This design was run with modified .lib files in place of the original ASAP7 PDK's. Gate delays, capacitances and power were changed (see the excerpt below), so these are not the results of the original ASAP7. The PDK's .lef, .gds and wire RC files are unchanged.

File: src/rtl/uart_tx_fifo.sv
// Buffered 8N1 UART transmitter: a byte FIFO in front of a start/data/stop serialiser.
// Frames go out back to back while the FIFO holds data; writes into a full FIFO are dropped.
module uart_tx_fifo #(
  parameter int unsigned CLK_FREQ   = 100_000_000,
  parameter int unsigned BAUD       = 9600,
  parameter int unsigned FIFO_DEPTH = 16,
  localparam int unsigned AW        = $clog2(FIFO_DEPTH)
) (
  input  logic          clk,
  input  logic          reset,
  input  logic [7:0]    send_data,
  input  logic          en_send,
  output logic          RsTx,
  output logic          tx_busy,
  output logic          full,
  output logic          empty,
  output logic [AW:0]   count,
  output logic          overflow
);

  localparam int unsigned ClksPerBit = CLK_FREQ / BAUD;
  localparam int unsigned TW         = (ClksPerBit > 1) ? $clog2(ClksPerBit) : 1;

  typedef enum logic [1:0] {StIdle, StStart, StData, StStop} state_e;

  state_e          state_q, state_d;
  logic [TW-1:0]   timer_q, timer_d;
  logic [2:0]      bit_idx_q, bit_idx_d;
  logic [7:0]      shift_q, shift_d;
  logic            rstx_q, rstx_d;
  logic [AW-1:0]   wr_ptr_q, rd_ptr_q;
  logic [AW:0]     count_q;
  logic            overflow_q;
  logic [7:0]      mem [FIFO_DEPTH];

  logic            wr_en;
  logic            pop;
  logic            bit_end;

  assign full     = (count_q == (AW+1)'(FIFO_DEPTH));
  assign empty    = (count_q == '0);
  assign count    = count_q;
  assign overflow = overflow_q;
  assign RsTx     = rstx_q;
  assign tx_busy  = (state_q != StIdle) || !empty;

  // A full FIFO rejects writes even when the FSM pops in the same cycle.
  assign wr_en   = en_send && !full;
  assign bit_end = (timer_q == TW'(ClksPerBit - 1));

  // FIFO storage; not reset, the pointers define what is valid.
  always_ff @(posedge clk) begin
    if (wr_en) mem[wr_ptr_q] <= send_data;
  end

  // State register, FIFO pointers/count and registered line output.
  always_ff @(posedge clk) begin
    if (reset) begin
      state_q    <= StIdle;
      timer_q    <= '0;
      bit_idx_q  <= '0;
      shift_q    <= '0;
      rstx_q     <= 1'b1;
      wr_ptr_q   <= '0;
      rd_ptr_q   <= '0;
      count_q    <= '0;
      overflow_q <= 1'b0;
    end else begin
      state_q    <= state_d;
      timer_q    <= timer_d;
      bit_idx_q  <= bit_idx_d;
      shift_q    <= shift_d;
      rstx_q     <= rstx_d;
      overflow_q <= en_send && full;
      if (wr_en) wr_ptr_q <= wr_ptr_q + AW'(1);
      if (pop)   rd_ptr_q <= rd_ptr_q + AW'(1);
      count_q    <= count_q + (AW+1)'(wr_en) - (AW+1)'(pop);
    end
  end

  // Next-state logic: bit timing, shifting and FIFO pops at frame boundaries.
  always_comb begin
    state_d   = state_q;
    timer_d   = timer_q;
    bit_idx_d = bit_idx_q;
    shift_d   = shift_q;
    pop       = 1'b0;
    unique case (state_q)
      StIdle: begin
        if (!empty) begin
          pop     = 1'b1;
          shift_d = mem[rd_ptr_q];
          timer_d = '0;
          state_d = StStart;
        end
      end
      StStart: begin
        if (bit_end) begin
          timer_d   = '0;
          bit_idx_d = '0;
          state_d   = StData;
        end else begin
          timer_d = timer_q + TW'(1);
        end
      end
      StData: begin
        if (bit_end) begin
          timer_d = '0;
          shift_d = shift_q >> 1;
          if (bit_idx_q == 3'd7) state_d = StStop;
          else bit_idx_d = bit_idx_q + 3'd1;
        end else begin
          timer_d = timer_q + TW'(1);
        end
      end
      StStop: begin
        if (bit_end) begin
          timer_d = '0;
          if (!empty) begin
            // Chain straight into the next frame with no idle gap.
            pop     = 1'b1;
            shift_d = mem[rd_ptr_q];
            state_d = StStart;
          end else begin
            state_d = StIdle;
          end
        end else begin
          timer_d = timer_q + TW'(1);
        end
      end
      default: state_d = StIdle;
    endcase
  end

  // Line level for the upcoming state so RsTx changes on the same edge as the state.
  always_comb begin
    rstx_d = 1'b1;
    unique case (state_d)
      StIdle:  rstx_d = 1'b1;
      StStart: rstx_d = 1'b0;
      StData:  rstx_d = shift_d[0];
      StStop:  rstx_d = 1'b1;
      default: rstx_d = 1'b1;
    endcase
  end

endmodule

File: config.mk
export PLATFORM = asap7
export DESIGN_NAME = uart_tx_fifo
export DESIGN_NICKNAME = d
export VERILOG_FILES = /design/src/rtl/uart_tx_fifo.sv
export SDC_FILE = /design/constraint.sdc
export NUM_CORES = 1
export LEC_CHECK = 0
export BUFFER_PORTS_ARGS = -buffer_cell BUFx3_ASAP7_75t_R
export CELL_PAD_IN_SITES_DETAIL_PLACEMENT = 0
export CELL_PAD_IN_SITES_GLOBAL_PLACEMENT = 1
export CORE_MARGIN = 0.5
export CORE_UTILIZATION = 35
export CORNER = WC
export CTS_BUF_LIST = BUFx2_ASAP7_75t_R BUFx4_ASAP7_75t_R BUFx8_ASAP7_75t_R
export DETAILED_ROUTE_END_ITERATION = 10
export PLACE_DENSITY = 0.58
export SLEW_MARGIN = 30
export SYNTH_ARGS = -nofsm -noshare
export SYNTH_HDL_FRONTEND = slang
export SYNTH_SLANG_ARGS = --single-unit
export WC_NLDM_LIB_FILES = /design/modified/asap7sc7p5t_AO_RVT_SS_nldm_211120.lib /design/modified/asap7sc7p5t_INVBUF_RVT_SS_nldm_220122.lib /design/modified/asap7sc7p5t_OA_RVT_SS_nldm_211120.lib /design/modified/asap7sc7p5t_SIMPLE_RVT_SS_nldm_211120.lib /design/modified/asap7sc7p5t_SEQ_RVT_SS_nldm_220123.lib
File: constraint.sdc
# times in ps, capacitances in fF
create_clock -name clk -period 1300 [get_ports clk]
set_input_delay 390 -clock clk [delete_from_list [all_inputs] [get_ports clk]]
set_output_delay 390 -clock clk [all_outputs]
set_load 2 [all_outputs]
File: asap7_excerpts/config.mk
# From asap7/config.mk (excerpt)
# A value set with ?= is a default, which the design's own settings replace.
export DONT_USE_CELLS          = *x1p*_ASAP7* *xp*_ASAP7*
export DONT_USE_CELLS          += SDF* ICG*
export MIN_ROUTING_LAYER       ?= M2
export MIN_CLK_ROUTING_LAYER   ?= M4
export MAX_ROUTING_LAYER       ?= M7
File: asap7_excerpts/tech.lef
# From asap7/lef/asap7_tech_1x_201209.lef (excerpt)
LAYER M1
  TYPE ROUTING ;
  DIRECTION VERTICAL ;
  PITCH 0.036 ;
  WIDTH 0.018 ;
END M1
LAYER M2
  TYPE ROUTING ;
  DIRECTION HORIZONTAL ;
  WIDTH 0.018 ;
  PITCH 0.045 0.036 ;
END M2
LAYER M3
  TYPE ROUTING ;
  DIRECTION VERTICAL ;
  PITCH 0.036 ;
  WIDTH 0.018 ;
END M3
LAYER M4
  TYPE ROUTING ;
  DIRECTION HORIZONTAL ;
  PITCH 0.048 ;
  WIDTH 0.024 ;
END M4
LAYER M5
  TYPE ROUTING ;
  DIRECTION VERTICAL ;
  PITCH 0.048 ;
  WIDTH 0.024 ;
END M5
LAYER M6
  TYPE ROUTING ;
  DIRECTION HORIZONTAL ;
  PITCH 0.064 ;
  WIDTH 0.032 ;
END M6
LAYER M7
  TYPE ROUTING ;
  DIRECTION VERTICAL ;
  PITCH 0.064 ;
  WIDTH 0.032 ;
  TYPE ROUTING ;
  DIRECTION VERTICAL ;
END M7
# From asap7/lef/asap7sc7p5t_28_R_1x_220121a.lef (excerpt)
SITE asap7sc7p5t
  CLASS CORE ;
  SIZE 0.054 BY 0.270 ;
END asap7sc7p5t
File: asap7_excerpts/setRC.tcl
# From asap7/setRC.tcl (excerpt)
# kohm/um and fF/um, for estimates until the routed wires are extracted.
set_layer_rc -layer M2 -resistance 4.62311E-02 -capacitance 1.84542E-01
set_layer_rc -layer M3 -resistance 3.63251E-02 -capacitance 1.53955E-01
set_layer_rc -layer M4 -resistance 2.03083E-02 -capacitance 1.89434E-01
set_layer_rc -layer M5 -resistance 1.93005E-02 -capacitance 1.71593E-01
set_layer_rc -layer M6 -resistance 1.18619E-02 -capacitance 1.76146E-01
set_layer_rc -layer M7 -resistance 1.25311E-02 -capacitance 1.47030E-01
set_wire_rc -signal -resistance 3.23151E-02 -capacitance 1.73323E-01
set_wire_rc -clock -resistance 5.13971E-02 -capacitance 1.44549E-01
File: asap7_excerpts/modified/cells.lib
/* modified .lib: these are not the original PDK's values */
/* An excerpt, not the whole library; the values are the modified ones that the flow read. It holds,
   for a selection of cell families, the type with the most total area after synthesis of the first
   run. It also covers part of the worst setup path after synthesis of the first run. Some of that
   path's arcs have their delay table, with only the index points near the path's slews and loads.
   Of an arc's conditions, only those that set its delay on the path are kept. The other tables are
   samples, cut to their first index points. Units and nominal conditions, the same in each file,
   are given once. Everything else is left out. */
/* /design/modified/asap7sc7p5t_AO_RVT_SS_nldm_211120.lib (modified) */
library (asap7sc7p5t_AO_RVT_SS_nldm_211120) {
  delay_model : table_lookup;
  capacitive_load_unit (1,ff);
  leakage_power_unit : "1pW";
  time_unit : "1ps";
  voltage_unit : "1V";
  nom_voltage : 0.63;
  lu_table_template (delay_template_7x7_x1) {
    variable_1 : input_net_transition;
    variable_2 : total_output_net_capacitance;
  }
  power_lut_template (power_template_7x7_x1) {
    variable_1 : input_transition_time;
    variable_2 : total_output_net_capacitance;
  }
  cell (AO21x1_ASAP7_75t_R) {
    area : 0.08748;
    leakage_power () {
      value : 1053.08;
    }
    pin (Y) {
      direction : output;
      function : "(A1 * A2) + (B)";
      internal_power () {
        related_pin : "B";
        when : "(!A1 * !A2)";
        rise_power (power_template_7x7_x1) {
          index_1 ("5, 10");
          index_2 ("0.72, 1.44");
          values ( \
            "0.101558, 0.104889", \
            "0.0986161, 0.102077" \
          );
        }
      }
    }
    pin (A1) {
      direction : input;
      capacitance : 0.571102;
      rise_capacitance : 0.571102;
      fall_capacitance : 0.562837;
    }
    pin (A2) {
      direction : input;
      capacitance : 0.58636;
      rise_capacitance : 0.586096;
      fall_capacitance : 0.58636;
    }
    pin (B) {
      direction : input;
      capacitance : 0.587347;
      rise_capacitance : 0.583129;
      fall_capacitance : 0.587347;
    }
  }
  cell (AO221x1_ASAP7_75t_R) {
    area : 0.1458;
    pin (Y) {
      direction : output;
      function : "(A1 * A2) + (B1 * B2) + (C)";
      timing () {
        related_pin : "B1";
        timing_sense : positive_unate;
        timing_type : combinational;
        when : "(A1 * !A2 * B2 * !C)";
        cell_fall (delay_template_7x7_x1) {
          index_1 ("5, 10, 20");
          index_2 ("1.44, 2.88");
          values ( \
            "53.4734, 63.7605", \
            "54.6979, 64.979", \
            "57.2821, 67.5669" \
          );
        }
      }
    }
    pin (A1) {
      direction : input;
      capacitance : 0.485242;
      rise_capacitance : 0.482094;
      fall_capacitance : 0.485242;
    }
    pin (A2) {
      direction : input;
      capacitance : 0.449181;
      rise_capacitance : 0.448172;
      fall_capacitance : 0.449181;
    }
    pin (B1) {
      direction : input;
      capacitance : 0.536858;
      rise_capacitance : 0.536735;
      fall_capacitance : 0.536858;
    }
    pin (B2) {
      direction : input;
      capacitance : 0.500678;
      rise_capacitance : 0.500678;
      fall_capacitance : 0.496137;
    }
    pin (C) {
      direction : input;
      capacitance : 0.497163;
      rise_capacitance : 0.492513;
      fall_capacitance : 0.497163;
    }
  }
}
/* /design/modified/asap7sc7p5t_INVBUF_RVT_SS_nldm_220122.lib (modified) */
library (asap7sc7p5t_INVBUF_RVT_SS_nldm_211120) {
  lu_table_template (delay_template_7x7_x1) {
    variable_1 : input_net_transition;
    variable_2 : total_output_net_capacitance;
  }
  cell (BUFx2_ASAP7_75t_R) {
    area : 0.0729;
    leakage_power () {
      value : 2527.11;
    }
    pin (Y) {
      direction : output;
      function : "A";
    }
    pin (A) {
      direction : input;
      capacitance : 0.4052;
      rise_capacitance : 0.4052;
      fall_capacitance : 0.4051;
    }
  }
  cell (BUFx3_ASAP7_75t_R) {
    area : 0.08748;
    pin (Y) {
      direction : output;
      function : "A";
      timing () {
        related_pin : "A";
        timing_sense : positive_unate;
        timing_type : combinational;
        cell_fall (delay_template_7x7_x1) {
          index_1 ("20, 40, 80");
          index_2 ("2.88, 5.76, 11.52, 23.04");
          values ( \
            "46.1973, 54, 67.8009, 93.9585", \
            "55.7566, 63.5886, 77.3839, 103.355", \
            "70.8224, 78.9974, 93.1009, 119.224" \
          );
        }
      }
    }
    pin (A) {
      direction : input;
      capacitance : 0.470166;
      rise_capacitance : 0.470125;
      fall_capacitance : 0.470166;
    }
  }
  cell (INVx1_ASAP7_75t_R) {
    area : 0.04374;
    leakage_power () {
      value : 735.444;
    }
    pin (Y) {
      direction : output;
      function : "!A";
      timing () {
        related_pin : "A";
        timing_sense : negative_unate;
        timing_type : combinational;
        cell_rise (delay_template_7x7_x1) {
          index_1 ("5, 10, 20, 40, 80, 160");
          index_2 ("1.44, 2.88");
          values ( \
            "23.1048, 37.7283", \
            "25.9517, 40.5919", \
            "31.6455, 46.3186", \
            "42.3854, 58.3112", \
            "56.8824, 78.8799", \
            "75.6204, 106.357" \
          );
        }
      }
    }
    pin (A) {
      direction : input;
      capacitance : 0.538252;
      rise_capacitance : 0.538252;
      fall_capacitance : 0.537644;
    }
  }
}
/* /design/modified/asap7sc7p5t_OA_RVT_SS_nldm_211120.lib (modified) */
library (asap7sc7p5t_OA_RVT_SS_nldm_211120) {
  lu_table_template (delay_template_7x7_x1) {
    variable_1 : input_net_transition;
    variable_2 : total_output_net_capacitance;
  }
  cell (OA211x2_ASAP7_75t_R) {
    area : 0.11664;
    leakage_power () {
      value : 1863.12;
    }
    pin (Y) {
      direction : output;
      function : "(A1 * B * C) + (A2 * B * C)";
      timing () {
        related_pin : "A1";
        timing_sense : positive_unate;
        timing_type : combinational;
        cell_rise (delay_template_7x7_x1) {
          index_1 ("5, 10, 20");
          index_2 ("1.44, 2.88, 5.76");
          values ( \
            "54.1025, 63.4325, 79.0503", \
            "56.0866, 65.3938, 81.0304", \
            "60.3213, 69.6556, 85.2649" \
          );
        }
      }
    }
    pin (A1) {
      direction : input;
      capacitance : 0.393691;
      rise_capacitance : 0.391547;
      fall_capacitance : 0.393691;
    }
    pin (A2) {
      direction : input;
      capacitance : 0.418821;
      rise_capacitance : 0.418821;
      fall_capacitance : 0.418429;
    }
    pin (B) {
      direction : input;
      capacitance : 0.3175;
      rise_capacitance : 0.3175;
      fall_capacitance : 0.313143;
    }
    pin (C) {
      direction : input;
      capacitance : 0.326386;
      rise_capacitance : 0.326386;
      fall_capacitance : 0.320394;
    }
  }
}
/* /design/modified/asap7sc7p5t_SIMPLE_RVT_SS_nldm_211120.lib (modified) */
library (asap7sc7p5t_SIMPLE_RVT_SS_nldm_211120) {
  lu_table_template (delay_template_7x7_x1) {
    variable_1 : input_net_transition;
    variable_2 : total_output_net_capacitance;
  }
  power_lut_template (power_template_7x7_x1) {
    variable_1 : input_transition_time;
    variable_2 : total_output_net_capacitance;
  }
  cell (AND2x2_ASAP7_75t_R) {
    area : 0.08748;
    leakage_power () {
      value : 2439.14;
    }
    pin (Y) {
      direction : output;
      function : "(A * B)";
    }
    pin (A) {
      direction : input;
      capacitance : 0.545945;
      rise_capacitance : 0.545945;
      fall_capacitance : 0.533328;
    }
    pin (B) {
      direction : input;
      capacitance : 0.598273;
      rise_capacitance : 0.597663;
      fall_capacitance : 0.598273;
    }
  }
  cell (AND4x1_ASAP7_75t_R) {
    area : 0.10206;
    pin (Y) {
      direction : output;
      function : "(A * B * C * D)";
      timing () {
        related_pin : "D";
        timing_sense : positive_unate;
        timing_type : combinational;
        cell_rise (delay_template_7x7_x1) {
          index_1 ("20, 40, 80");
          index_2 ("0.72, 1.44");
          values ( \
            "64.5351, 73.5956", \
            "69.2094, 78.2222", \
            "76.7126, 86.0338" \
          );
        }
      }
    }
    pin (A) {
      direction : input;
      capacitance : 0.674734;
      rise_capacitance : 0.673932;
      fall_capacitance : 0.674734;
    }
    pin (B) {
      direction : input;
      capacitance : 0.623348;
      rise_capacitance : 0.623348;
      fall_capacitance : 0.612601;
    }
    pin (C) {
      direction : input;
      capacitance : 0.618917;
      rise_capacitance : 0.618917;
      fall_capacitance : 0.606301;
    }
    pin (D) {
      direction : input;
      capacitance : 0.642307;
      rise_capacitance : 0.642307;
      fall_capacitance : 0.628058;
    }
  }
  cell (FAx1_ASAP7_75t_R) {
    area : 0.20412;
    leakage_power () {
      value : 2586.66;
    }
    pin (CON) {
      direction : output;
      function : "(!A * !B) + (!A * !CI) + (!B * !CI)";
      timing () {
        related_pin : "CI";
        timing_sense : negative_unate;
        timing_type : combinational;
        when : "(A * !B)";
        cell_fall (delay_template_7x7_x1) {
          index_1 ("40, 80");
          index_2 ("1.44, 2.88, 5.76");
          values ( \
            "50.8838, 67.6445, 101.947", \
            "67.1125, 86.543, 120.473" \
          );
        }
      }
    }
    pin (SN) {
      direction : output;
      function : "(A * B * !CI) + (A * !B * CI) + (!A * B * CI) + (!A * !B * !CI)";
    }
    pin (A) {
      direction : input;
      capacitance : 1.34514;
      rise_capacitance : 1.34514;
      fall_capacitance : 1.3425;
    }
    pin (B) {
      direction : input;
      capacitance : 1.47182;
      rise_capacitance : 1.471;
      fall_capacitance : 1.47182;
    }
    pin (CI) {
      direction : input;
      capacitance : 1.11688;
      rise_capacitance : 1.1132;
      fall_capacitance : 1.11688;
    }
  }
  cell (NAND2x1_ASAP7_75t_R) {
    area : 0.08748;
    leakage_power () {
      value : 968.905;
    }
    pin (Y) {
      direction : output;
      function : "(!A) + (!B)";
      timing () {
        related_pin : "B";
        timing_sense : negative_unate;
        timing_type : combinational;
        cell_rise (delay_template_7x7_x1) {
          index_1 ("20, 40");
          index_2 ("0.72, 1.44, 2.88");
          values ( \
            "18.0744, 22.9893, 32.8229", \
            "23.7987, 30.2693, 40.3992" \
          );
        }
      }
      internal_power () {
        related_pin : "B";
        rise_power (power_template_7x7_x1) {
          index_1 ("5, 10, 20");
          index_2 ("0.72, 1.44, 2.88");
          values ( \
            "0.178059, 0.183629, 0.18768", \
            "0.170746, 0.17772, 0.18255", \
            "0.165068, 0.168829, 0.175871" \
          );
        }
      }
    }
    pin (A) {
      direction : input;
      capacitance : 0.989642;
      rise_capacitance : 0.989642;
      fall_capacitance : 0.954889;
    }
    pin (B) {
      direction : input;
      capacitance : 0.989155;
      rise_capacitance : 0.989057;
      fall_capacitance : 0.989155;
    }
  }
  cell (NOR2x1_ASAP7_75t_R) {
    area : 0.08748;
    leakage_power () {
      value : 1974.69;
    }
    pin (Y) {
      direction : output;
      function : "(!A * !B)";
      timing () {
        related_pin : "A";
        timing_sense : negative_unate;
        timing_type : combinational;
        cell_rise (delay_template_7x7_x1) {
          index_1 ("5, 10, 20");
          index_2 ("0.72, 1.44, 2.88");
          values ( \
            "11.853, 15.8056, 23.6245", \
            "13.2403, 17.2222, 25.0732", \
            "15.6419, 19.6535, 27.5523" \
          );
        }
      }
    }
    pin (A) {
      direction : input;
      capacitance : 0.836782;
      rise_capacitance : 0.812652;
      fall_capacitance : 0.836782;
    }
    pin (B) {
      direction : input;
      capacitance : 0.850532;
      rise_capacitance : 0.850532;
      fall_capacitance : 0.848999;
    }
  }
  cell (OR3x1_ASAP7_75t_R) {
    area : 0.08748;
    leakage_power () {
      value : 1285.86;
    }
    pin (Y) {
      direction : output;
      function : "(A) + (B) + (C)";
      timing () {
        related_pin : "A";
        timing_sense : positive_unate;
        timing_type : combinational;
        cell_rise (delay_template_7x7_x1) {
          index_1 ("5, 10");
          index_2 ("0.72, 1.44");
          values ( \
            "17.7107, 22.1975", \
            "19.3163, 23.8251" \
          );
        }
      }
    }
    pin (A) {
      direction : input;
      capacitance : 0.554671;
      rise_capacitance : 0.554671;
      fall_capacitance : 0.553923;
    }
    pin (B) {
      direction : input;
      capacitance : 0.516012;
      rise_capacitance : 0.509352;
      fall_capacitance : 0.516012;
    }
    pin (C) {
      direction : input;
      capacitance : 0.516538;
      rise_capacitance : 0.507515;
      fall_capacitance : 0.516538;
    }
  }
  cell (XNOR2x2_ASAP7_75t_R) {
    area : 0.16038;
    leakage_power () {
      value : 2656.77;
    }
    pin (Y) {
      direction : output;
      function : "(A * B) + (!A * !B)";
      timing () {
        related_pin : "B";
        timing_sense : negative_unate;
        timing_type : combinational;
        when : "!A";
        cell_rise (delay_template_7x7_x1) {
          index_1 ("10, 20, 40");
          index_2 ("1.44, 2.88");
          values ( \
            "68.795, 77.0179", \
            "73.446, 81.6562", \
            "82.2763, 90.5005" \
          );
        }
      }
    }
    pin (A) {
      direction : input;
      capacitance : 0.938279;
      rise_capacitance : 0.937432;
      fall_capacitance : 0.938279;
    }
    pin (B) {
      direction : input;
      capacitance : 0.893143;
      rise_capacitance : 0.893143;
      fall_capacitance : 0.804594;
    }
  }
}
/* /design/modified/asap7sc7p5t_SEQ_RVT_SS_nldm_220123.lib (modified) */
library (asap7sc7p5t_SEQ_RVT_SS_nldm_220123) {
  lu_table_template (delay_template_7x7) {
    variable_1 : input_net_transition;
    variable_2 : total_output_net_capacitance;
  }
  power_lut_template (passive_power_template_7x1) {
    variable_1 : input_transition_time;
  }
  cell (DFFHQNx1_ASAP7_75t_R) {
    area : 0.2916;
    leakage_power () {
      value : 3840.85;
    }
    pin (QN) {
      direction : output;
      function : "IQN";
      timing () {
        related_pin : "CLK";
        timing_sense : non_unate;
        timing_type : rising_edge;
        cell_rise (delay_template_7x7) {
          index_1 ("5, 10");
          index_2 ("0.72, 1.44");
          values ( \
            "82.6722, 91.8416", \
            "84.8406, 94.0038" \
          );
        }
      }
    }
    pin (CLK) {
      direction : input;
      capacitance : 0.504701;
      rise_capacitance : 0.504621;
      fall_capacitance : 0.504701;
      internal_power () {
        when : "(!D * !QN)";
        fall_power (passive_power_template_7x1) {
          index_1 ("5, 10, 20");
          values ( \
            "0.424224, 0.422247, 0.418396" \
          );
        }
      }
    }
    pin (D) {
      direction : input;
      capacitance : 0.59294;
      rise_capacitance : 0.59294;
      fall_capacitance : 0.586082;
    }
    ff (IQN,IQNN) {
      clocked_on : "CLK";
      next_state : "!D";
    }
  }
}
The following results are with the modified .lib, not the original.
==> Use of the excerpt's cells after synthesis of the first run <==
{ "synth_cells_by_type": {"columns": ["lib_cell", "count", "area_um2"], "rows": [
  ["DFFHQNx1", 174, 50.738],
  ["AO21x1", 133, 11.635],
  ["NAND2x1", 110, 9.623],
  ["NOR2x1", 108, 9.448],
  ["OA211x2", 76, 8.865],
  ["INVx1", 99, 4.330],
  ["BUFx2", 57, 4.155],
  ["AND2x2", 24, 2.100],
  ["OR3x1", 21, 1.837],
  ["XNOR2x2", 9, 1.443],
  ["BUFx3", 14, 1.225],
  ["AND4x1", 9, 0.919],
  ["AO221x1", 3, 0.437],
  ["FAx1", 1, 0.204],
  ["types not in the excerpt (19)", 144, 16.971],
  ["total", 982, 123.930]
]} }

==> Cell delays on the worst setup path before layout of the first run <==
No wires, ideal clock.
{ "synth_path_start": {"path_type": "in2reg", "input_arrival_ps": 390.0} }
{ "synth_path_arcs": {"columns": ["lib_cell", "pins", "edges", "input_slew_ps", "fanout", "output_load_fF", "arc_delay_ps"], "rows": [
  ["INVx1", "A -> Y", "fall -> rise", 0.0, 2, 1.77, 23.6],
  ["AOI21x1", "B -> Y", "rise -> fall", 45.2, 4, 2.64, 34.7],
  ["BUFx3", "A -> Y", "fall -> fall", 66.0, 10, 6.35, 75.0],
  ["AND2x2", "A -> Y", "fall -> fall", 41.2, 1, 0.54, 55.2],
  ["AO221x1", "B1 -> Y", "fall -> fall", 16.2, 2, 1.79, 58.8],
  ["NAND2x1", "B -> Y", "fall -> rise", 34.0, 1, 1.11, 25.4],
  ["FAx1", "CI -> CON", "rise -> fall", 42.9, 3, 1.91, 57.5],
  ["INVx1", "A -> Y", "fall -> rise", 94.3, 3, 1.61, 63.1],
  ["AND4x1", "D -> Y", "rise -> rise", 76.8, 1, 0.54, 73.8],
  ["INVx1", "A -> Y", "rise -> fall", 30.2, 1, 0.60, 23.5],
  ["AND2x2", "B -> Y", "fall -> fall", 22.8, 1, 0.80, 45.4],
  ["XNOR2x2", "B -> Y", "fall -> rise", 17.3, 1, 0.60, 67.4],
  ["AND2x2", "B -> Y", "rise -> rise", 27.2, 1, 0.59, 44.2]
]} }
{ "synth_capture": {"arrival_ps": 1037.6, "t_required_ps": 1264.1, "setup_slack_ps": 226.5} }

The following results are with the modified .lib, not the original.
==> flow_summary.yaml, run 1 <==
cells_and_area:
  antenna_cells: 0
  multi_input_area_um2: 60.77
  seq_area_um2: 50.80
  design_area_um2: 128.7
  final_util_pct: 36.85
  final_common_cell: "DFFHQNx1"
  nFillCells: 1735
  layout.nets: 967
  fin_cells: 1106
  layout_common_cells: "172 x DFFHQNx1, 133 x AO21x1, 110 x NAND2x1, 108 x NOR2x1, 101 x INVx1"
  layout-drive-gt1-share_pct: 26.14
  area_growth_pct: 3.812
pwr:
  power_density_mw_per_mm2: 3575
  power.switching_mw: 0.1454
  intPower_mw: 0.3130
  switching_share_pct: 31.61
  p_comb_share_pct: 37.4
  p_seq_share_pct: 39.3
  power_frac_clock_pct: 23.4
  power_leakage_nw: 1619
  vdd_ir_drop_max_mv: 0.9519
sta:
  max_freq_mhz: 848.3
  timing.slew.headroom_pct: 34.39
  fin_crit_sh_pct: 90.68
  hold_violations: 0
  setup_viol: 0
  tightest_slew_ps: 210.0
  rsz0062_at_grt: "no"
  finClkSkew_ps: 11.90
  setup_tns_ps: 0
  layout_min_cycle_time_ps: 1179
  slew_viol_final: 0
flow_run:
  maxCapViolCount: 0
logic_synthesis:
  synth-seq-area-share_pct: 40.94
  synthArstFlopShare_pct: 0
  synth_cell_types: 33
  ys.flop_type: "DFFHQNx1"
  syn_area_um2: 123.9
  synth-adder-area-share_pct: 0.1647
  avgSynthCellArea_um2: 0.1262
  synth.top_cell.area_share_pct: 40.94
  yosysTopAreaCell: "DFFHQNx1"
  synth_seq_cells: 174
  synthTopCellsByArea: "DFFHQNx1 41%, AO21x1 9.4%, NAND2x1 7.8%"
  syn_inst: 982
  synth-compound-area-share_pct: 24.39
  synthSimpleGateAreaFrac_pct: 23.06
  yosys_warnings: 1
  synth_comb_area_leader: "compound AO/OA/AOI/OAI gates"
  syn_nets: 994
  synth-xor-area-share_pct: 1.424
place:
  port_buffers: 20
  gp_congestion: 0.5328
  dp.final_hpwl_mm: 1.640
  placed_area_um2: 123.3
  placed_cells_incl_taps: 1070
detailed_routing:
  route.m4.wl_um: 81
  wirelength_mm: 2.433
  drt-pass1-iter-count: 3
  drt-m2-wl_mm: 1.147
  avgViaCountPerCell: 7.101
  detail-route-antenna-nets: 0
  drtIter0Drc: 183
  wl_m3_mm: 1.172
  drcViolationCount: 0
  vias: 7854
  wl_per_cell_um: 2.200
critical_path:
  required_ps: 910
  criticalPathCategory: "reg2out"
  critPathLaunchType: "flip-flop"
  reg2reg_depth: 14
  end_kind: "output pin"
  cp_cell_sequence: "AND4x1 -> NAND2x1 -> INVx1 -> AND2x2 -> INVx1 -> BUFx3"
  cp.arrival_ps: 789
  cp_max_fo: 12
  cpMostUsedCell: "INVx1"
  slowest_delay_ps: 129
  cp_slowest_cell: "DFFHQNx1"
die:
  die_height_um: 19.82
  die-area_um2: 392.7
  initial_core_util_pct: 35.50
  io_pins: 21
  die_w_um: 19.82
  core_area_um2: 349.1
  rows: 69
clock_tree:
  tritoncts: "done"
  postCtsSetupRepairBufs: 0
  clockBufferDepth: 2
  cts.sinks: 174
  htreeDepth: 4
  holdBufCountCts: 0
  ctsRootBufferMaster: "BUFx4"
  cts_made_buffers: 17
  path_clk_slew_ps: 42
  post_cts_resized: 0
  clkLatencyLatePin_ps: 166
global_routing:
  grt_overflow: 0
  grt_usage_pct: 7.831
  grt_max_degree: 49
  first_global_vias: 7065
  grt_pass1_wl_mm: 3.806
min_path:
  hp-class: "reg2reg"
  hold_path_depth: 2
run_status:
  status: "finished, final reports clean"
-- area by class of cell --
type,count,share of cell area (%)
Inverter,101,3.468
Sequential cell,174,39.48
Clock inverter,15,1.530
Timing Repair Buffer,40,2.901
Tap cell,138,3.128
Multi-Input combinational cell,621,47.23
Clock buffer,17,2.255
-- layer usage --
layer	up-vias	part of all wire, %	global-route usage [%]
M4	35	3.3	1.818
M3	190	48	15.34
M6	0	0	0
M7	-	0	0
M1	3234	-	-
M2	4395	47	19.41
M5	0	1.3	1.598
-- critical path: cells and delay by family, from the launching register on --
kind,cells,cell delay (ps)
buffers and inverters,3,253
flip-flops,1,129
AND/OR/NAND/NOR,3,238
-- cell usage after synthesis (10+ instances only) --
cell	number
AO21x1	133
AND3x1	16
NOR2x1	108
INVx1	99
AND2x2	24
AOI21x1	10
BUFx2	57
OA211x2	76
DFFHQNx1	174
OR3x1	21
OA33x2	14
NAND2x1	110
OA21x2	44
BUFx3	14
-- stage by stage --
step | setup slack, ps | total power [mW] | hold WS (ps)
2_1_floorplan | 226.5 | 0.3555 | 115.7
3_3_place_gp | 160.2 | 0.3594 | 119.6
3_5_place_dp | 162.3 | 0.3590 | 119.3
4_1_cts | 99.14 | 0.4648 | 120.7
5_1_grt | 67.00 | 0.4783 | 123.8
6_report | 121.2 | 0.4600 | 119.7
-- kinds of logic (layout without fill, tap and decap cells) --
logic type                 count (synthesis)  after routing
DFF                                      174            174
adders and majority gates                  1              1
xor gates and xnor gates                  11             11
buffers and inverters                    187            173
and+or+nand+nor                          317            317
AOI/OAI and AO/OA                        292            292
-- registers in the layout, indices dropped and copies added (netlist names), named ones only --
name and cells:
mem 128, timer_q 14, shift_q 8, count 5, rd_ptr_q 4, wr_ptr_q 4
bit_idx_q 3, state_q 2, RsTx 1, overflow 1
-- final timing paths --
check	from	end	slack [ps]
setup / recovery	count[2]	tx_busy	121
hold / removal	mem[3][6]	mem[3][6]	120
hold reg to reg	mem[3][6]	mem[3][6]	120
setup reg to reg	count[2]	count[4]	278
-- power by group through the flow --
| stage | Sequential [mW] | Clock (mW) | Combinational, mW |
|---|---|---|---|
| 2_1_floorplan | 0.178 | 0 | 0.178 |
| 3_3_place_gp | 0.186 | 0 | 0.173 |
| 3_5_place_dp | 0.186 | 0 | 0.173 |
| 4_1_cts | 0.181 | 0.110 | 0.174 |
| 5_1_grt | 0.183 | 0.113 | 0.182 |
| 6_report | 0.181 | 0.107 | 0.172 |
Note: power is estimated with default switching activity, not from simulation.
==> inputs of run 2 (changes only) <==
==> constraint.sdc (replaced) <==
# times in ps, capacitances in fF
create_clock -name clk -period 1300 [get_ports clk]
set_input_delay 390 -clock clk [delete_from_list [all_inputs] [get_ports clk]]
set_output_delay 390 -clock clk [all_outputs]
set_load 5 [all_outputs]
The following results are with the modified .lib, not the original.
==> run 2 against run 1 <==
Critical path depth did not move. Setup slack gained 3.4 ps. Wire length rose by 0.90%. Sequential power hardly changed. Sequential share of layout area hardly changed. Clock-buffer cell count stayed put. Global-route usage rose by 0.053 points. Clock skew fell by 0.22 ps. Utilization about the same. First-iteration DRC count grew 4.4%. Critical path type unchanged. Critical endpoint unchanged.
==> flow_summary.yaml, run 2 (synthesis gave the netlist of run 1 again) <==
cells_and_area:
  antenna_cells: 0
  fin_cells: 1105
  largest_register_ffs: 128
  layout-drive-gt1-share_pct: 26.16
  area_growth_pct: 3.788
  layout_common_cells: "172 x DFFHQNx1, 133 x AO21x1, 110 x NAND2x1, 108 x NOR2x1, 100 x INVx1"
  final_common_cell: "DFFHQNx1"
  reg_top3: "mem x128, timer_q x14, shift_q x8"
  layout.nets: 967
  largest-register: "mem"
die:
  die_height_um: 19.82
  die-area_um2: 392.7
  initial_core_util_pct: 35.50
  die_w_um: 19.82
  rows: 69
  io_pins: 21
  core_area_um2: 349.1
detailed_routing:
  detail-route-antenna-nets: 0
  drt-pass1-iter-count: 3
  avgViaCountPerCell: 7.121
  drtIter0Drc: 191
  drcViolationCount: 0
  wirelength_mm: 2.455
  wl_per_cell_um: 2.222
  vias: 7869
sta:
  fin_crit_sh_pct: 90.42
  slew_viol_final: 0
  timing.slew.headroom_pct: 33.94
  rsz0062_at_grt: "no"
  setup_tns_ps: 0
  hold_violations: 0
  tightest_slew_ps: 211.4
  max_freq_mhz: 850.7
  finClkSkew_ps: 11.68
  layout_min_cycle_time_ps: 1175
  setup_viol: 0
clock_tree:
  clockBufferDepth: 2
  ctsRootBufferMaster: "BUFx4"
  post_cts_resized: 0
  htreeDepth: 4
  tritoncts: "done"
  cts_made_buffers: 17
  clkLatencyLatePin_ps: 166
  holdBufCountCts: 0
  postCtsSetupRepairBufs: 0
  path_clk_slew_ps: 44
  cts.sinks: 174
pwr:
  power_frac_clock_pct: 23.3
  intPower_mw: 0.3131
  vdd_ir_drop_max_mv: 0.8739
  p_seq_share_pct: 38.9
  switching_share_pct: 32.26
  p_comb_share_pct: 37.9
  power_leakage_nw: 1621
  power_density_mw_per_mm2: 3611
  power.switching_mw: 0.1498
place:
  dp.final_hpwl_mm: 1.635
  port_buffers: 20
  gp_congestion: 0.5296
  placed_cells_incl_taps: 1070
global_routing:
  first_global_vias: 7199
  grt_overflow: 0
  grt_usage_pct: 7.884
  grt_pass1_wl_mm: 3.849
  grt_max_degree: 49
run_status:
  status: "finished, final reports clean"
flow_run:
  maxCapViolCount: 0
critical_path:
  critPathLaunchType: "flip-flop"
  cp_max_fo: 12
  required_ps: 910
  cp.arrival_ps: 785
  criticalPathCategory: "reg2out"
  end_kind: "output pin"
min_path:
  hp-class: "reg2reg"
run 2: cell count changes in the layout (fill, tap and decap cells not counted), sizes merged:
cell and delta:
INV -1
run 2: power groups by stage:
stage / clock network [mW] / registers (mW) / logic (mW)
global placement: 0 / 0.186 / 0.177
finish: 0.108 / 0.181 / 0.176
floorplan: 0 / 0.178 / 0.181
global route: 0.114 / 0.183 / 0.186
CTS: 0.110 / 0.181 / 0.177
detailed placement: 0 / 0.186 / 0.176
run 2: layout make-up:
cell class | instances | area [um^2]
clock buffer | 17 | 2.901
multi-input combinational | 621 | 60.77
inverter | 101 | 4.461
sequential | 174 | 50.80
tap | 138 | 4.024
fill | 1723 | 220.5
clock inverter | 14 | 1.910
timing repair buffer | 40 | 3.762
run 2: critical path, stage by stage (launching register included):
cell and delay, ps:
DFFHQNx1 128, AND4x1 82, NAND2x1 81, INVx1 58, AND2x2 75, INVx1 99
BUFx3 96
run 2: metal layers:
metal	vias up	wire length [um]	GRT usage (%)
M1	3233	-	-
M2	4422	1158	19.64
M3	184	1176	15.33
M4	30	89	1.778
M5	0	31	1.712
M6	0	0	0
M7	-	0	0
run 2: final timing paths:
| kind | from | to | slack [ps] | depth (start not counted) |
|---|---|---|---|---|
| max | count[2] | tx_busy | 125 | 6 |
| min | mem[6][6] | mem[6][6] | 120 | 2 |
| max reg2reg | count[2] | count[4] | 265 | 15 |
| min reg2reg | mem[6][6] | mem[6][6] | 120 | 2 |
run 2: through the flow:
| stage | setup WS (ps) | hold slack (ps) | power (mW) | utilization, % | cell area [um^2] |
|---|---|---|---|---|---|
| final | 124.5 | 120.3 | 0.4645 | 36.85 | 128.6 |
| after global routing | 67.45 | 122.6 | 0.4826 | 36.85 | 128.6 |
| after CTS | 100.8 | 120.9 | 0.4681 | 36.71 | 128.2 |
| after detailed placement | 161.1 | 119.3 | 0.3620 | 35.33 | 123.3 |
| after global placement | 159.7 | 119.3 | 0.3627 | 35.26 | 123.1 |
| after floorplan | 210.5 | 115.7 | 0.3588 | - | 123.9 |
==> inputs of run 3 (changes only) <==
--- a/config.mk
+++ b/config.mk
@@ -13,7 +13,7 @@
 export CORNER = WC
 export CTS_BUF_LIST = BUFx2_ASAP7_75t_R BUFx4_ASAP7_75t_R BUFx8_ASAP7_75t_R
 export DETAILED_ROUTE_END_ITERATION = 10
-export PLACE_DENSITY = 0.58
+export PLACE_DENSITY_LB_ADDON = 0.1
 export SLEW_MARGIN = 30
 export SYNTH_ARGS = -nofsm -noshare
 export SYNTH_HDL_FRONTEND = slang
The following results are with the modified .lib, not the original.
==> run 3 against run 2 <==
Wire length is 4.4% higher. Cell count grew 0.54%. Critical endpoint unchanged. Register-to-register slack improved by 4 ps. Setup slack gained 83 ps. Largest cell class unchanged.
==> flow_summary.yaml, run 3 (synthesis gave the netlist of run 1 again) <==
clock_tree:
  clkLatencyLatePin_ps: 164
  cts.sinks: 174
  post_cts_resized: 0
  holdBufCountCts: 0
  tritoncts: "done"
  cts_made_buffers: 17
  postCtsSetupRepairBufs: 0
  clockBufferDepth: 2
  ctsRootBufferMaster: "BUFx4"
  htreeDepth: 4
  path_clk_slew_ps: 41
detailed_routing:
  vias: 7889
  detail-route-antenna-nets: 0
  drcViolationCount: 0
  wl_per_cell_um: 2.306
  avgViaCountPerCell: 7.101
  drt-pass1-iter-count: 3
  wirelength_mm: 2.562
  drtIter0Drc: 191
critical_path:
  cp_cell_sequence: "AND4x1 -> NAND2x1 -> INVx1 -> AND2x2 -> INVx1 -> BUFx3"
  cp_top_family: "simple AND/OR/NAND/NOR gates"
  reg2reg_from: "count[2]"
  cp_slowest_cell: "DFFHQNx1"
  startpoint: "count[2]"
  cp_num_buf_inv: 3
  end_kind: "output pin"
  required_ps: 910
  slowest_delay_ps: 127
  criticalPathCategory: "reg2out"
  cp_max_fo: 12
  cp.arrival_ps: 702
  critPathLaunchType: "flip-flop"
  cpMostUsedCell: "INVx1"
cells_and_area:
  layout-drive-gt1-share_pct: 26.62
  layout_common_cells: "172 x DFFHQNx1, 133 x AO21x1, 110 x NAND2x1, 108 x NOR2x1, 100 x INVx1"
  antenna_cells: 0
  largest_register_ffs: 128
  reg_top3: "mem x128, timer_q x14, shift_q x8"
  final_common_cell: "DFFHQNx1"
  design_area_um2: 129.4
  final_util_pct: 37.06
  largest-register: "mem"
  layout.nets: 972
  area_growth_pct: 4.388
sta:
  hold_violations: 0
  finClkSkew_ps: 12.48
  slew_viol_final: 0
  timing.slew.headroom_pct: 34.60
  setup_slack_ps: 207.6
  setup_viol: 0
  rsz0062_at_grt: "no"
  max_freq_mhz: 915.4
  fin_crit_sh_pct: 84.03
  setup_tns_ps: 0
  tightest_slew_ps: 209.3
  layout_min_cycle_time_ps: 1092
die:
  initial_core_util_pct: 35.50
  die-area_um2: 392.7
  io_pins: 21
  die_w_um: 19.82
  core_area_um2: 349.1
  die_height_um: 19.82
  rows: 69
global_routing:
  grt_usage_pct: 8.155
  grt_pass1_wl_mm: 3.939
  grt_max_degree: 65
  grt_overflow: 0
  first_global_vias: 7188
run_status:
  status: "finished, final reports clean"
min_path:
  hp-class: "reg2reg"
  hold_path_startpoint: "mem[3][7]"
place:
  place_ws_ps: 218.4
  port_buffers: 20
  placed_area_um2: 124.3
  gp_congestion: 0.5473
  dp.final_hpwl_mm: 1.700
pwr:
  power_density_mw_per_mm2: 3630
  vdd_ir_drop_max_mv: 0.9154
  power_leakage_nw: 1664
  totalPowerFinal_mw: 0.4697
flow_run:
  maxCapViolCount: 0
## run 3: worst min-delay path, stage by stage, from the launching register on
cell,delay [ps]
DFFHQNx1,100
NOR2x1,19
AO21x1,32
## run 3: layout make-up
type	instances	area, um^2
Tap cell	138	4.024
Timing Repair Buffer	45	5.045
Multi-Input combinational cell	621	60.77
Fill cell	1779	219.7
Inverter	101	4.476
Clock inverter	15	1.356
Sequential cell	174	50.80
Clock buffer	17	2.901
## run 3: through the flow
stage / hold slack (ps) / std cells
after global placement: 119.4 / 1068
after detailed placement: 119.2 / 1076
after global routing: 122.7 / 1111
final: 120.1 / 1111
after CTS: 120.8 / 1108
after floorplan: 115.7 / 982
## run 3: per-layer routing
layer	up-vias	routed length (um)	global-route usage, %
M6	0	0	0
M3	185	1225	15.99
M1	3244	-	-
M5	0	29	1.556
M4	29	79	1.838
M2	4431	1228	20.36
M7	-	0	0
## run 3: final timing paths
| check | to | slack [ps] | cells past startpoint |
|---|---|---|---|
| worst max-delay path | tx_busy | 208 | 6 |
| worst min-delay path | mem[3][7] | 120 | 2 |
| worst max register to register | count[4] | 268 | 14 |
| worst min register to register | mem[3][7] | 120 | 2 |
## run 3: report_power, final
group	internal [mW]	switching, mW	leakage [nW]
sequential	0.157	0.0223	655
combinational	0.107	0.0776	918
clock	0.0556	0.0487	90.8
total	0.319	0.149	1660
